## config.mk

```make
export PLATFORM = ihp-sg13g2
export DESIGN_NAME = csr_irq_unit
export DESIGN_NICKNAME = d
export VERILOG_FILES = /design/src/rtl/csr_irq_unit.sv
export SDC_FILE = /design/constraint.sdc
export NUM_CORES = 1
export LEC_CHECK = 0
export ABC_AREA = 1
export BUFFER_PORTS_ARGS = -buffer_cell sg13g2_buf_2
export CELL_PAD_IN_SITES_DETAIL_PLACEMENT = 0
export CELL_PAD_IN_SITES_GLOBAL_PLACEMENT = 1
export CORE_MARGIN = 20
export CORE_UTILIZATION = 46
export DETAILED_ROUTE_END_ITERATION = 8
export GPL_TIMING_DRIVEN = 0
export PLACE_DENSITY_LB_ADDON = 0.2
export SLEW_MARGIN = 40
export SYNTH_ARGS = -nofsm -noshare
export SYNTH_HDL_FRONTEND = slang
export SYNTH_SLANG_ARGS = --single-unit
```

## constraint.sdc

```tcl
create_clock -name clk -period 4.66 [get_ports clk]
set_input_delay 0.699 -clock clk [delete_from_list [all_inputs] [get_ports clk]]
set_output_delay 0.699 -clock clk [all_outputs]
set_load 0.01 [all_outputs]
```

## src/rtl/csr_irq_unit.sv

```systemverilog
// Machine-mode CSR file and interrupt controller for the 3-stage RV32I pipeline.
// Optional machine timer (mtime/mtimecmp, MTIP) is built when CSR_MTIME_EN is defined.
module csr_irq_sync_cell (
  input  logic clk,
  input  logic reset,
  input  logic d_i,
  output logic q_o
);
  logic s1_q, s2_q;

  always_ff @(posedge clk or negedge reset) begin
    if (!reset) begin
      s1_q <= 1'b0;
      s2_q <= 1'b0;
    end else begin
      s1_q <= d_i;
      s2_q <= s1_q;
    end
  end

  assign q_o = s2_q;
endmodule

module csr_irq_unit #(
  parameter int              XLEN        = 32,
  parameter int              NUM_IRQ     = 4,
  parameter logic [XLEN-1:0] RESET_MTVEC = '0
) (
  input  logic               clk,
  input  logic               reset,
  input  logic               csr_reg_rd,
  input  logic               csr_reg_wr,
  input  logic [1:0]         csr_op,
  input  logic [11:0]        csr_addr,
  input  logic [XLEN-1:0]    csr_wdata,
  output logic [XLEN-1:0]    csr_rdata,
  input  logic [XLEN-1:0]    pc_in,
  input  logic               instr_valid,
  input  logic               is_mret,
  input  logic [NUM_IRQ-1:0] irq_lines,
  output logic               irq_taken,
  output logic               mret_taken,
  output logic [XLEN-1:0]    redirect_pc
);
  localparam logic [11:0] A_MSTATUS = 12'h300;
  localparam logic [11:0] A_MIE     = 12'h304;
  localparam logic [11:0] A_MTVEC   = 12'h305;
  localparam logic [11:0] A_MEPC    = 12'h341;
  localparam logic [11:0] A_MCAUSE  = 12'h342;
  localparam logic [11:0] A_MIP     = 12'h344;
  localparam logic [11:0] A_MTIMEL  = 12'h7C0;
  localparam logic [11:0] A_MTIMEH  = 12'h7C1;
  localparam logic [11:0] A_MCMPL   = 12'h7C2;
  localparam logic [11:0] A_MCMPH   = 12'h7C3;

  localparam logic [XLEN-1:0] MIE_MASK =
    XLEN'(((64'd1 << NUM_IRQ) - 64'd1) << 16) | XLEN'(64'h80);

  logic            mstatus_mie_q, mstatus_mie_d;
  logic            mstatus_mpie_q, mstatus_mpie_d;
  logic [XLEN-1:0] mie_q, mie_d;
  logic [XLEN-1:0] mtvec_q, mtvec_d;
  logic [XLEN-1:0] mepc_q, mepc_d;
  logic [XLEN-1:0] mcause_q, mcause_d;

  logic [NUM_IRQ-1:0] irq_sync;
  logic [XLEN-1:0]    mip, pend, rd_val, wval;
  logic [4:0]         cause;
  logic               wr_en, mtip;
  logic [XLEN-1:0]    tvec_base;

  for (genvar g = 0; g < NUM_IRQ; g++) begin : g_sync
    csr_irq_sync_cell u_sync (
      .clk   (clk),
      .reset (reset),
      .d_i   (irq_lines[g]),
      .q_o   (irq_sync[g])
    );
  end

`ifdef CSR_MTIME_EN
  logic [63:0] mtime_q, mtime_d;
  logic [63:0] mtimecmp_q, mtimecmp_d;
  logic        mtip_q;

  assign mtip = mtip_q;
`else
  assign mtip = 1'b0;
`endif

  always_comb begin
    mip    = '0;
    mip[7] = mtip;
    for (int i = 0; i < NUM_IRQ; i++) mip[16+i] = irq_sync[i];
  end

  assign pend = mip & mie_q;

  // Walk from the top down so the lowest-index external line wins; MTIP is the fallback.
  always_comb begin
    cause = 5'd7;
    for (int i = NUM_IRQ - 1; i >= 0; i--)
      if (pend[16+i]) cause = 5'(16 + i);
  end

  assign irq_taken  = mstatus_mie_q & (|pend) & instr_valid & ~is_mret;
  assign mret_taken = is_mret & instr_valid;
  assign tvec_base  = {mtvec_q[XLEN-1:2], 2'b00};

  always_comb begin
    redirect_pc = '0;
    if (mret_taken)
      redirect_pc = mepc_q;
    else if (irq_taken)
      redirect_pc = mtvec_q[0] ? tvec_base + (XLEN'(cause) << 2) : tvec_base;
  end

  always_comb begin
    rd_val = '0;
    case (csr_addr)
      A_MSTATUS: begin
        rd_val[3] = mstatus_mie_q;
        rd_val[7] = mstatus_mpie_q;
      end
      A_MIE:    rd_val = mie_q;
      A_MTVEC:  rd_val = mtvec_q;
      A_MEPC:   rd_val = mepc_q;
      A_MCAUSE: rd_val = mcause_q;
      A_MIP:    rd_val = mip;
`ifdef CSR_MTIME_EN
      A_MTIMEL: rd_val = XLEN'(mtime_q[31:0]);
      A_MTIMEH: rd_val = XLEN'(mtime_q[63:32]);
      A_MCMPL:  rd_val = XLEN'(mtimecmp_q[31:0]);
      A_MCMPH:  rd_val = XLEN'(mtimecmp_q[63:32]);
`endif
      default:  rd_val = '0;
    endcase
  end

  assign csr_rdata = csr_reg_rd ? rd_val : '0;

  always_comb begin
    case (csr_op)
      2'b01:   wval = csr_wdata;
      2'b10:   wval = rd_val | csr_wdata;
      2'b11:   wval = rd_val & ~csr_wdata;
      default: wval = rd_val;
    endcase
  end

  // A trap or MRET retires the instruction without its CSR side effect.
  assign wr_en = csr_reg_wr & (csr_op != 2'b00) & ~irq_taken & ~mret_taken;

  always_comb begin
    mstatus_mie_d  = mstatus_mie_q;
    mstatus_mpie_d = mstatus_mpie_q;
    mie_d          = mie_q;
    mtvec_d        = mtvec_q;
    mepc_d         = mepc_q;
    mcause_d       = mcause_q;
    if (wr_en) begin
      case (csr_addr)
        A_MSTATUS: begin
          mstatus_mie_d  = wval[3];
          mstatus_mpie_d = wval[7];
        end
        A_MIE:    mie_d    = wval & MIE_MASK;
        A_MTVEC:  mtvec_d  = {wval[XLEN-1:2], 1'b0, wval[0]};
        A_MEPC:   mepc_d   = {wval[XLEN-1:2], 2'b00};
        A_MCAUSE: mcause_d = wval;
        default: ;
      endcase
    end
    if (irq_taken) begin
      mepc_d         = {pc_in[XLEN-1:2], 2'b00};
      mcause_d       = {1'b1, (XLEN-1)'(cause)};
      mstatus_mpie_d = mstatus_mie_q;
      mstatus_mie_d  = 1'b0;
    end
    if (mret_taken) begin
      mstatus_mie_d  = mstatus_mpie_q;
      mstatus_mpie_d = 1'b1;
    end
  end

  always_ff @(posedge clk or negedge reset) begin
    if (!reset) begin
      mstatus_mie_q  <= 1'b0;
      mstatus_mpie_q <= 1'b0;
      mie_q          <= '0;
      mtvec_q        <= RESET_MTVEC;
      mepc_q         <= '0;
      mcause_q       <= '0;
    end else begin
      mstatus_mie_q  <= mstatus_mie_d;
      mstatus_mpie_q <= mstatus_mpie_d;
      mie_q          <= mie_d;
      mtvec_q        <= mtvec_d;
      mepc_q         <= mepc_d;
      mcause_q       <= mcause_d;
    end
  end

`ifdef CSR_MTIME_EN
  // A software write to either mtime half replaces this cycle's increment.
  always_comb begin
    mtime_d    = mtime_q + 64'd1;
    mtimecmp_d = mtimecmp_q;
    if (wr_en) begin
      case (csr_addr)
        A_MTIMEL: mtime_d           = {mtime_q[63:32], wval[31:0]};
        A_MTIMEH: mtime_d           = {wval[31:0], mtime_q[31:0]};
        A_MCMPL:  mtimecmp_d[31:0]  = wval[31:0];
        A_MCMPH:  mtimecmp_d[63:32] = wval[31:0];
        default: ;
      endcase
    end
  end

  always_ff @(posedge clk or negedge reset) begin
    if (!reset) begin
      mtime_q    <= '0;
      mtimecmp_q <= '1;
      mtip_q     <= 1'b0;
    end else begin
      mtime_q    <= mtime_d;
      mtimecmp_q <= mtimecmp_d;
      mtip_q     <= (mtime_q >= mtimecmp_q);
    end
  end
`endif
endmodule

```

Word-level counts from Yosys, hierarchy flattened
Cells that the tools add are included.
{ "op_classes": {"n_addsub": 1, "multipliers": 0, "div": 0, "magnitude_cmp": 0, "eq_ne": 9, "shifts": 0, "muxes": 28, "bitwise_logic": 14, "n_reduce_logical": 12} }
{ "ops": {"columns": ["cell", "count"], "rows": [
  ["32-bit 2-to-1 mux", 10],
  ["24-bit case mux with 5 select lines", 1],
  ["32-bit case mux with 3 select lines", 1],
  ["12-bit by 10-bit == test with 1-bit output, second input constant", 6],
  ["32-bit by 7-bit adder with 32-bit output", 1],
  ["32-bit AND", 1],
  ["32-bit NOT", 1],
  ["32-bit OR", 1],
  ["32-bit OR reduction", 1],
  ["20-bit AND", 1],
  ["5-bit 2-to-1 mux", 4],
  ["3-bit case mux with 3 select lines", 2],
  ["2-bit AND reduction", 5],
  ["1-bit 2-to-1 mux", 8],
  ["2-bit nonzero test", 4],
  ["1-bit AND", 7],
  ["3-bit nonzero test", 2],
  ["1-bit case mux with 5 select lines", 1],
  ["2-bit == test, second input constant", 2],
  ["1-bit case mux with 4 select lines", 1],
  ["1-bit NOT", 3],
  ["2-bit by 1-bit == test with 1-bit output, second input constant", 1]
]} }
{ "word_totals": {"register_bits": 110, "latch_bits": 0, "ram_bits": 0, "mem_bits_ro": 0, "inputBits": 88, "out_inout_bits": 66, "word_cells": 78, "mem_count": 0} }

Longest topological paths before layout
Gate-level depths: netlist (run 1).
{ "depth": {"word_depth": 11, "depth_mapped": 19} }

Hierarchy
From an unflattened synthesis (run 1), not the netlist that was laid out.
{ "unflattened": {"hier_cells": 891, "hier_area_um2": 11890.1} }
{ "modules_own_cells": {"columns": ["module", "n_inst", "cells_each", "area_each_um2"], "rows": [
  ["csr_irq_unit", 1, 883, 11498.2],
  ["csr_irq_sync_cell", 4, 2, 98.0]
]} }

Least setup slack after synthesis (run 1)
No wires, ideal clock.
{ "synth_path": {"path_type": "register -> output", "startpoint": "register mie_q[17]", "endpoint": "output port redirect_pc[30]", "t_arrival_ns": 2.015, "path_slack_ns": 1.946, "stages_incl_launch_ff": 18, "path_buffers": 0, "cell_sequence": "dfrbpq_1 -> nand2_2 -> nand2_2 -> xnor2_1 -> nand2_2 -> nand3_1 -> nand3_1 -> nand2_2 -> nand4_1 -> nor3_2 -> nand4_1 -> nor3_2 -> nand3_1 -> nor2_2 -> nand2_2 -> nor2_2 -> nor2_1 -> o21ai_1"} }
{ "synth_between": {"elab_chain_cells": 7, "word_cells_on_any_way": 11, "cone_classes": "add/sub (1); mux (5); bitwise (4); reduce/logical (1)"} }
{ "synth_lines": {"columns": ["element", "line", "text"], "rows": [
  ["from (decl)", "61", "logic [XLEN-1:0] mie_q, mie_d;"],
  ["from (signal assigned)", "197", "mie_q <= mie_d;"],
  ["20-bit AND (*)", "97", "assign pend = mip & mie_q;"],
  ["5-bit 2-to-1 mux / 32-bit OR reduction (equally long branches)", "103, 106", null],
  ["5-bit 2-to-1 mux / 1-bit AND (equally long branches)", "103, 106", null],
  ["32-bit by 7-bit adder with 32-bit output / 1-bit AND (equally long branches)", "115, 106", null],
  ["32-bit 2-to-1 mux / 1-bit AND (equally long branches)", "115, 106", null],
  ["32-bit 2-to-1 mux (*)", "114", "else if (irq_taken)"],
  ["32-bit 2-to-1 mux (*)", "112", "if (mret_taken)"],
  ["to (decl)", "43", "output logic [XLEN-1:0] redirect_pc"]
]} }
Every way passes the cells marked *; elsewhere a longest branch is shown, timed or not.

Worst setup path after layout (run 1)
{ "layout_path": {"startpoint": "register mie_q[18]", "endpoint": "output port redirect_pc[31]"} }
{ "layout_between": {"elab_chain_cells": 8, "word_cells_on_any_way": 12, "cone_classes": "add/sub (1); mux (6); bitwise (4); reduce/logical (1)"} }
{ "layout_lines": {"columns": ["element", "line", "text"], "rows": [
  ["20-bit AND (*)", "97", null],
  ["5-bit 2-to-1 mux (3 in a row)", "103", "if (pend[16+i]) cause = 5'(16 + i);"],
  ["32-bit by 7-bit adder with 32-bit output", "115", "redirect_pc = mtvec_q[0] ? tvec_base + (XLEN'(cause) << 2) : tvec_base;"],
  ["32-bit 2-to-1 mux", "115", null],
  ["32-bit 2-to-1 mux (*)", "114", null],
  ["32-bit 2-to-1 mux (*)", "112", null]
]} }
Marked as above.

==> flow_metrics.tcl, run 1 <==
set metrics [dict create \
    postCtsResizedCells 0 \
    final_antenna_net_count 0 \
    taps 0 \
    synth_top_area_share_pct 44.5 \
    yosysMostFrequentCell "nand2_1" \
    path_clk_slew_ns 0.03 \
    vias 7304 \
    die_area_um2 40300 \
    drtPass1Iterations 5 \
    port_buffers 149 \
    ys_seq_area_share_pct 44.5 \
    relSlewSlack_pct 81.5 \
    synth-seq-cells 108 \
    clock_sinks 108 \
    p_switching_uw 520 \
    worst_slew_pin_slew_ns 0.465 \
    clockBufferDepth 2 \
    grt_pass1_vias 7287 \
    peakVddDrop_uv 4440 \
    wl_um 37400 \
    final_nets 1221 \
    start_util_pct 47.9 \
    synth_cells 892 \
    worstPathRequired_ns 3.96 \
    cts_buffers 17 \
    clock_latency_ns 0.30 \
    rsz0062_at_grt "no" \
    synth_warnings 1 \
    coreArea_um2 24800 \
    outcome "complete, but fails checks" \
    fin_tns_setup_ns 0 \
    row_count 41 \
    setup_viol 0 \
    grt_max_degree 17 \
    p_seq_share_pct 56.8 \
    power_density_nw_per_um2 178 \
    hold_viol_final 0 \
    cp-end-kind "primary output" \
    synth_area_leader_cell "dfrbpq_1" \
    viasPerCell 6.44 \
    violations "fanout limit" \
    internal_power_uw 2060 \
    cts_tree "built" \
    synth_cell_types 28 \
    drv_fanout 1 \
    fillers 1465 \
    fin_skew_ns 0.00568 \
    comb_power_share_pct 12.7 \
    die_h_um 201 \
    worst_setup_path_start_kind "flip-flop" \
    hold_class "reg -> reg" \
    cts_setup_buffers 0 \
    place_hpwl_um 30800 \
    cp_max_fo 5 \
    die_x_um 201 \
    p_sw_share_pct 20.2 \
    track_usage_pct 12.4 \
    antenna_found_initial 0 \
    grt_overflow 0 \
    area_growth_syn_to_layout_pct 22.3 \
    ys.flop_type "dfrbpq_1" \
    postCtsHoldBufs 0 \
    grt_first_pass_wirelength_um 54300 \
    p_clk_share_pct 30.5 \
    cts-root-buf "buf_8" \
    drv_slew 0 \
    final_cells 1135 \
    drv_cap 0 \
    synthTopCellsByArea "dfrbpq_1 44%, o21ai_1 11%, nand2_1 11%" \
    syn_area_um2 11900 \
    diodes 0 \
    io_pins 154 \
    drc 0 \
    post_drt_wl_per_cell_um 32.9 \
    syn_area_per_cell_um2 13.3 \
    timing.final.crit_share_pct 80.9 \
    p_leak_uw 0.710 \
    arrival_ns 3.07 \
    gp_congestion 0.554 \
    htree_num_levels 4 \
    placedCellCount 1114 \
    drt-initial-drc-count 507 \
    crit_type "reg -> out" \
    fmax_ghz 0.265 \
    yosys-top-cells-count "176 x nand2_1, 144 x o21ai_1, 108 x dfrbpq_1" \
    fin_crit_ns 3.77 \
    drive_above_1_share_pct 16.4 \
]
## metrics by stage
stage          setup WS (ns)  utilization [%]  area, um^2  hold slack (ns)  power [uW]
6_report               0.888             58.5       14500            0.190        2580
5_1_grt                0.575             58.5       14500            0.194        2670
4_1_cts                0.881             58.5       14500            0.191        2590
3_5_place_dp            1.12             55.4       13800            0.184        1800
3_3_place_gp            1.25             53.3       13300            0.185        1780
2_1_floorplan           1.95                -       11900            0.184        1640
## cell usage in the layout, fill, tap and decap left out
cell type	n
nand2_1	176
buf_2	149
o21ai_1	144
buf_1	125
inv_1	110
dfrbpq_1	108
nor2_1	84
nand3_1	40
a21oi_1	40
a22oi_1	37
a221oi_1	28
a21o_1	23
buf_16	16
nand2_2	7
nor3_1	5
nand4_1	5
inv_2	4
nor3_2	4
and2_1	4
nand3b_1	3
nor2_2	3
xnor2_1	3
nor4_1	3
nand2b_1	3
mux2_1	3
buf_8	2
nor2b_1	2
tielo	2
xor2_1	1
mux2_2	1
## power groups by stage
stage,combinational (uW),sequential [uW],clock (uW)
3_3_place_gp,302,1480,0
2_1_floorplan,178,1470,0
6_report,328,1470,786
4_1_cts,324,1470,796
3_5_place_dp,323,1480,0
5_1_grt,363,1480,826
## worst paths after layout
path                       slack, ns                   end             startpoint  depth (start not counted)
setup / recovery                0.89       redirect_pc[31]              mie_q[18]                         18
hold / removal                  0.19  g_sync[1].u_sync.q_o  g_sync[1].u_sync.s1_q                          0
setup reg to reg                2.03          mcause_q[25]              mie_q[18]                         17
hold reg to reg                 0.19  g_sync[1].u_sync.q_o  g_sync[1].u_sync.s1_q                          0
max in group asynchronous       3.37          mcause_q[14]                  reset                          4
min in group asynchronous       0.93        mstatus_mpie_q                  reset                          3
## registers in the layout, indices dropped and copies added, names as in the netlist
name	flops
g_sync.u_sync.q_o	4
mcause_q	32
mstatus_mie_q	1
mtvec_q	31
mstatus_mpie_q	1
mepc_q	30
mie_q	5
g_sync.u_sync.s1_q	4
## layer usage
| metal | wire (um) | GRT usage [%] |
|---|---|---|
| Metal4 | 2030 | 0.255 |
| Metal5 | 42 | 0 |
| Metal3 | 18200 | 21.5 |
| Metal2 | 17200 | 28.6 |
## kinds of logic (layout without fill, tap and decap cells)
| kind of cell | count (synthesis) | after routing | share of synthesized area [%] |
|---|---|---|---|
| mux | 4 | 4 | 0.626 |
| other cells | 1 | 2 | 0.0610 |
| xor+xnor | 4 | 4 | 0.488 |
| buf+inv | 164 | 406 | 8.53 |
| flops | 108 | 108 | 44.5 |
| compound gates | 272 | 272 | 23.3 |
| simple gates | 339 | 339 | 22.5 |
## final cells by class
type                    instances  area, um^2  share of cell area [%]
multi-input cells             619        5580                    38.4
inverters                     110         606                    4.17
flip-flops and latches        108        5290                    36.4
clock buffers                  17         749                    5.15
plain buffers                  54         408                    2.81
tie cells                       2        14.5                  0.0998
repair buffers                221        1870                    12.9
clock inverters                 4        21.8                   0.150
## critical path, cell delays in order, from the launching register on
cell      delay [ns]
dfrbpq_1        0.19
nand2_1         0.08
o21ai_1         0.16
nor2_2          0.17
nand2_1         0.09
nand3_1         0.07
nand3_1         0.17
nand2_2         0.07
nand4_1         0.21
nor3_2          0.19
nand4_1         0.31
nor3_2          0.17
nand3_1         0.26
nor2_2          0.16
nand2_1         0.10
nand2_1         0.05
nand3_1         0.11
o21ai_1         0.09
buf_2           0.12
Note: power is estimated with default switching activity, not from simulation.
==> run 2: changes to the inputs <==
CORE_UTILIZATION = 38   (was 46)
clock period = 3.4 ns   (was 4.66 ns; I/O delays follow)
==> run 2 against run 1 <==
Compared with the run above:
- the flow still finishes with violations (fanout limit)
- cell area is 1.4% higher
- total power grew 38%
- die area grew 17%
- critical path type unchanged
- largest power group unchanged
- first-iteration DRC count down 19%
==> flow_metrics.tcl, run 2 (same netlist as run 1, synthesis figures left out) <==
set metrics [dict create \
    path_clk_slew_ns 0.03 \
    drc 0 \
    clock_sinks 108 \
    final_common_cell "nand2_1" \
    drtPass1Iterations 5 \
    relSlewSlack_pct 86.2 \
    area_growth_syn_to_layout_pct 24.0 \
    routedLengthmetal2_um 18600 \
    grt_max_degree 17 \
    coreArea_um2 30700 \
    final_antenna_net_count 0 \
    p_leak_uw 1.06 \
    setup_viol 0 \
    p_clk_share_pct 30.7 \
    fin_skew_ns 0.00499 \
    die_h_um 217 \
    hold_class "reg -> reg" \
    p_seq_share_pct 56.6 \
    metal4_wirelength_um 2100 \
    post_drt_wl_per_cell_um 34.5 \
    hold_slack_ns 0.193 \
    top_register "mcause_q" \
    place_hpwl_um 32800 \
    drt-initial-drc-count 410 \
    p_sw_share_pct 20.5 \
    clockBufferDepth 2 \
    start_util_pct 38.7 \
    crit_type "reg -> out" \
    port_buffers 149 \
    row_count 46 \
    fin_tns_setup_ns 0 \
    die_area_um2 47000 \
    cts_buffers 17 \
    vias 7206 \
    cts-root-buf "buf_8" \
    taps 0 \
    wl_um 39800 \
    viasPerCell 6.24 \
    drv_cap 0 \
    drive_above_1_share_pct 17.6 \
    gp_congestion 0.562 \
    largestRegisters "mcause_q: 32 flops, mtvec_q: 31 flops, mepc_q: 30 flops" \
    largest_reg_flops 32 \
    crit_chain "nand2_2, nand2_2, xnor2_1, nand2_2, nand3_1, nand3_1, nand2_2, nand4_1, buf_2, nor3_2, nand4_1, buf_2, nor3_2, nand3_1, buf_2, nor3_2, nand2_1, nand2_1, nand3_1, nand2_2, buf_2" \
    timing.final.crit_share_pct 94.2 \
    cp_common_cell "nand2_2" \
    track_usage_pct 11.2 \
    grt_first_pass_wirelength_um 57800 \
    fmax_ghz 0.312 \
    postCtsHoldBufs 0 \
    drv_fanout 1 \
    path_delay_family "simple AND/OR/NAND/NOR gates" \
    comb_power_share_pct 12.7 \
    hold_viol_final 0 \
    worstPathRequired_ns 2.89 \
    die_x_um 217 \
    antenna_found_initial 0 \
    rrSetupSlack_ns 0.81 \
    mostFrequentLayoutCells "170 x nand2_1, 151 x buf_2, 144 x o21ai_1" \
    outcome "complete, but fails checks" \
    crit_slowest_cell "dfrbpq_2" \
    worst-path-buf-inv 4 \
    rsz0062_at_grt "yes" \
    cp-end-kind "primary output" \
    postLayoutCoreUtil_pct 48.0 \
    arrival_ns 2.69 \
    violations "fanout limit" \
    final_nets 1240 \
    cts_tree "built" \
    p_switching_uw 731 \
    power_density_nw_per_um2 241 \
    diodes 0 \
    route.metal3.wl_um 19100 \
    grt_pass1_vias 7477 \
    io_pins 154 \
    worst_setup_path_start_kind "flip-flop" \
    grt_overflow 0 \
    worst_slew_pin_slew_ns 0.347 \
    peakVddDrop_uv 4800 \
    cpPeakStageDelay_ns 0.19 \
    cp_max_fo 4 \
    internal_power_uw 2830 \
    drv_slew 0 \
    clock_latency_ns 0.31 \
    fin_crit_ns 3.20 \
    htree_num_levels 4 \
]
==> run 2: final timing paths <==
| check | from | end | cells after the start |
|---|---|---|---|
| max | mie_q[17] | redirect_pc[28] | 21 |
| min | g_sync[1].u_sync.s1_q | g_sync[1].u_sync.q_o | 0 |
| max reg2reg | mie_q[19] | mepc_q[30] | 19 |
| min reg2reg | g_sync[1].u_sync.s1_q | g_sync[1].u_sync.q_o | 0 |
| max in group asynchronous | reset | mcause_q[23] | 4 |
| min in group asynchronous | reset | mstatus_mie_q | 3 |
==> run 2: what timing repair did <==
| item | CTS | global route |
|---|---|---|
| hold endpoints to repair | 0 | 0 |
| pin swaps | 2 | 14 |
| resized for setup | 0 | 16 |
| endpoints found under the setup margin | 9 | 21 |
| setup buffers | 3 | 17 |
==> run 2: metrics by stage <==
step                power (uW)  instance area [um^2]  std cells  setup slack, ns
global placement          2450                 13300       1042            0.141
finish                    3560                 14700       1154            0.196
global route              3690                 14700       1154          -0.0587
CTS                       3560                 14600       1137           0.0665
detailed placement        2470                 13800       1113            0.142
floorplan                 2250                 11900        893            0.875
==> run 2: power by group through the flow <==
stage	clock network [uW]	logic, uW	registers [uW]
3_3_place_gp	0	420	2030
4_1_cts	1100	449	2010
2_1_floorplan	0	244	2010
3_5_place_dp	0	448	2020
6_report	1090	454	2010
5_1_grt	1150	512	2030
==> run 2: routing by layer <==
layer / part of all wire, % / GRT usage, % / vias to the layer above
Metal1: - / - / 3612
Metal2: 47 / 25.6 / 3352
Metal3: 48 / 19.4 / 240
Metal4: 5.3 / 0.589 / 2
Metal5: 0.020 / 0 / -
==> run 2: layout make-up <==
type                       count  area [um^2]
fill                        1941        16000
timing repair buffer         240         2030
buffer                        54          408
clock inverter                 4         21.8
multi-input combinational    619         5620
tie                            2         14.5
inverter                     110          608
sequential                   108         5300
clock buffer                  17          749
==> run 3: changes to the inputs <==
RECOVER_POWER = 25   (was unset)
==> run 3 against run 2 <==
Compared with the run above:
- the run still ends with fanout limit unresolved
- sequential share of layout area is essentially flat
- via count unchanged
- combinational power is essentially flat
- sequential power barely moved
- die area did not move
- total power is essentially flat
- register-to-register slack hardly changed
- fmax about the same
- critical path type unchanged
- largest cell class unchanged
- largest power group unchanged
==> flow_metrics.tcl, run 3 (same netlist as run 1, synthesis figures left out) <==
set metrics [dict create \
    timing.final.crit_share_pct 94.2 \
    coreArea_um2 30700 \
    drc 0 \
    viasPerCell 6.24 \
    peakVddDrop_uv 4800 \
    area_growth_syn_to_layout_pct 24.0 \
    metal2_usage_pct 25.6 \
    drtPass1Iterations 5 \
    track_usage_pct 11.2 \
    io_pins 154 \
    final_cells 1154 \
    setup_viol 0 \
    drv_slew 0 \
    rsz0062_at_grt "yes" \
    largest_reg_flops 32 \
    worst_slew_pin_slew_ns 0.347 \
    die_area_um2 47000 \
    taps 0 \
    fin_skew_ns 0.00499 \
    hold_viol_final 0 \
    p_total_uw 3560 \
    place_hpwl_um 32800 \
    relSlewSlack_pct 86.2 \
    row_count 46 \
    post-route-cell-area_um2 14700 \
    hold_slack_ns 0.193 \
    grt_pass1_vias 7477 \
    clock_latency_ns 0.31 \
    arrival_ns 2.69 \
    drv_cap 0 \
    die_x_um 217 \
    violations "fanout limit" \
    drive_above_1_share_pct 17.4 \
    antenna_found_initial 0 \
    crit_type "reg -> out" \
    gp_congestion 0.562 \
    placed_area_um2 13800 \
    final_common_cell "nand2_1" \
    diodes 0 \
    clockBufferDepth 2 \
    postCtsHoldBufs 0 \
    mostFrequentLayoutCells "170 x nand2_1, 149 x buf_2, 144 x o21ai_1" \
    hold_class "reg -> reg" \
    fin_crit_ns 3.20 \
    worst_setup_path_start_kind "flip-flop" \
    grt_max_degree 17 \
    outcome "complete, but fails checks" \
    port_buffers 149 \
    p_leak_uw 1.06 \
    top_register "mcause_q" \
    path_clk_slew_ns 0.03 \
    start_util_pct 38.7 \
    die_h_um 217 \
    wl_um 39800 \
    grt_busiest_layer "Metal2" \
    placedCellCount 1113 \
    cp-end-kind "primary output" \
    fmax_ghz 0.312 \
    drt-initial-drc-count 410 \
    cts_buffers 17 \
    cts-root-buf "buf_8" \
    vias 7206 \
    cp_max_fo 4 \
    grt_use_metal3_pct 19.4 \
    post_drt_wl_per_cell_um 34.5 \
    htree_num_levels 4 \
    final_nets 1240 \
    clock_sinks 108 \
    largestRegisters "mcause_q: 32 flops, mtvec_q: 31 flops, mepc_q: 30 flops" \
    power_density_nw_per_um2 241 \
    drv_fanout 1 \
    grt_first_pass_wirelength_um 57800 \
    worstPathRequired_ns 2.89 \
    grt_util_metal4_pct 0.589 \
    cts_tree "built" \
    grt_overflow 0 \
    final_antenna_net_count 0 \
]
-- run 3: cell types whose count changed in the layout (fill, tap and decap cells not counted) --
cell   delta
buf_2     -2
buf_1     +2
-- run 3: critical path: stages (launching register included) --
cell and delay [ns]:
dfrbpq_2 0.19, nand2_2 0.10, nand2_2 0.08, xnor2_1 0.14, nand2_2 0.07, nand3_1 0.06
nand3_1 0.16, nand2_2 0.07, nand4_1 0.09, buf_2 0.12, nor3_2 0.15, nand4_1 0.12
buf_2 0.12, nor3_2 0.14, nand3_1 0.15, buf_2 0.13, nor3_2 0.11, nand2_1 0.08
nand2_1 0.05, nand3_1 0.10, nand2_2 0.06, buf_2 0.09
-- run 3: per-layer routing --
| metal | wire length, um | vias up |
|---|---|---|
| Metal3 | 19100 | 240 |
| Metal5 | 8 | - |
| Metal4 | 2100 | 2 |
| Metal2 | 18600 | 3352 |
| Metal1 | - | 3612 |
-- run 3: power by group --
group / switching (uW) / internal, uW
clock: 383 / 709
combinational: 284 / 169
sequential: 63.2 / 1950
-- run 3: timing repair --
item | in CTS | in global routing
resized for setup | 0 | 16
pin swaps | 2 | 14
setup buffers | 3 | 17
endpoints found under the setup margin | 9 | 21
-- run 3: final timing paths --
path / to / slack [ns] / from / depth (start not counted)
hold / removal: g_sync[1].u_sync.q_o / 0.19 / g_sync[1].u_sync.s1_q / 0
setup / recovery: redirect_pc[28] / 0.20 / mie_q[17] / 21
max in group asynchronous: mcause_q[23] / 2.25 / reset / 4
setup reg to reg: mepc_q[30] / 0.81 / mie_q[19] / 19
hold reg to reg: g_sync[1].u_sync.q_o / 0.19 / g_sync[1].u_sync.s1_q / 0
min in group asynchronous: mstatus_mie_q / 0.86 / reset / 3
-- run 3: per-stage QoR --
step | setup slack, ns | util [%] | setup TNS (ns)
finish | 0.196 | 48.0 | 0
global route | -0.0587 | 48.0 | -0.285
CTS | 0.0665 | 47.4 | 0
detailed placement | 0.142 | 44.8 | 0
global placement | 0.141 | 43.1 | 0
floorplan | 0.875 | - | 0
-- run 3: area by class of cell --
type,instances,area [um^2]
tie,2,14.5
inverter,110,608
clock inverter,4,21.8
clock buffer,17,749
sequential,108,5300
timing repair buffer,240,2030
multi-input combinational,619,5620
buffer,54,408
fill,1943,16000
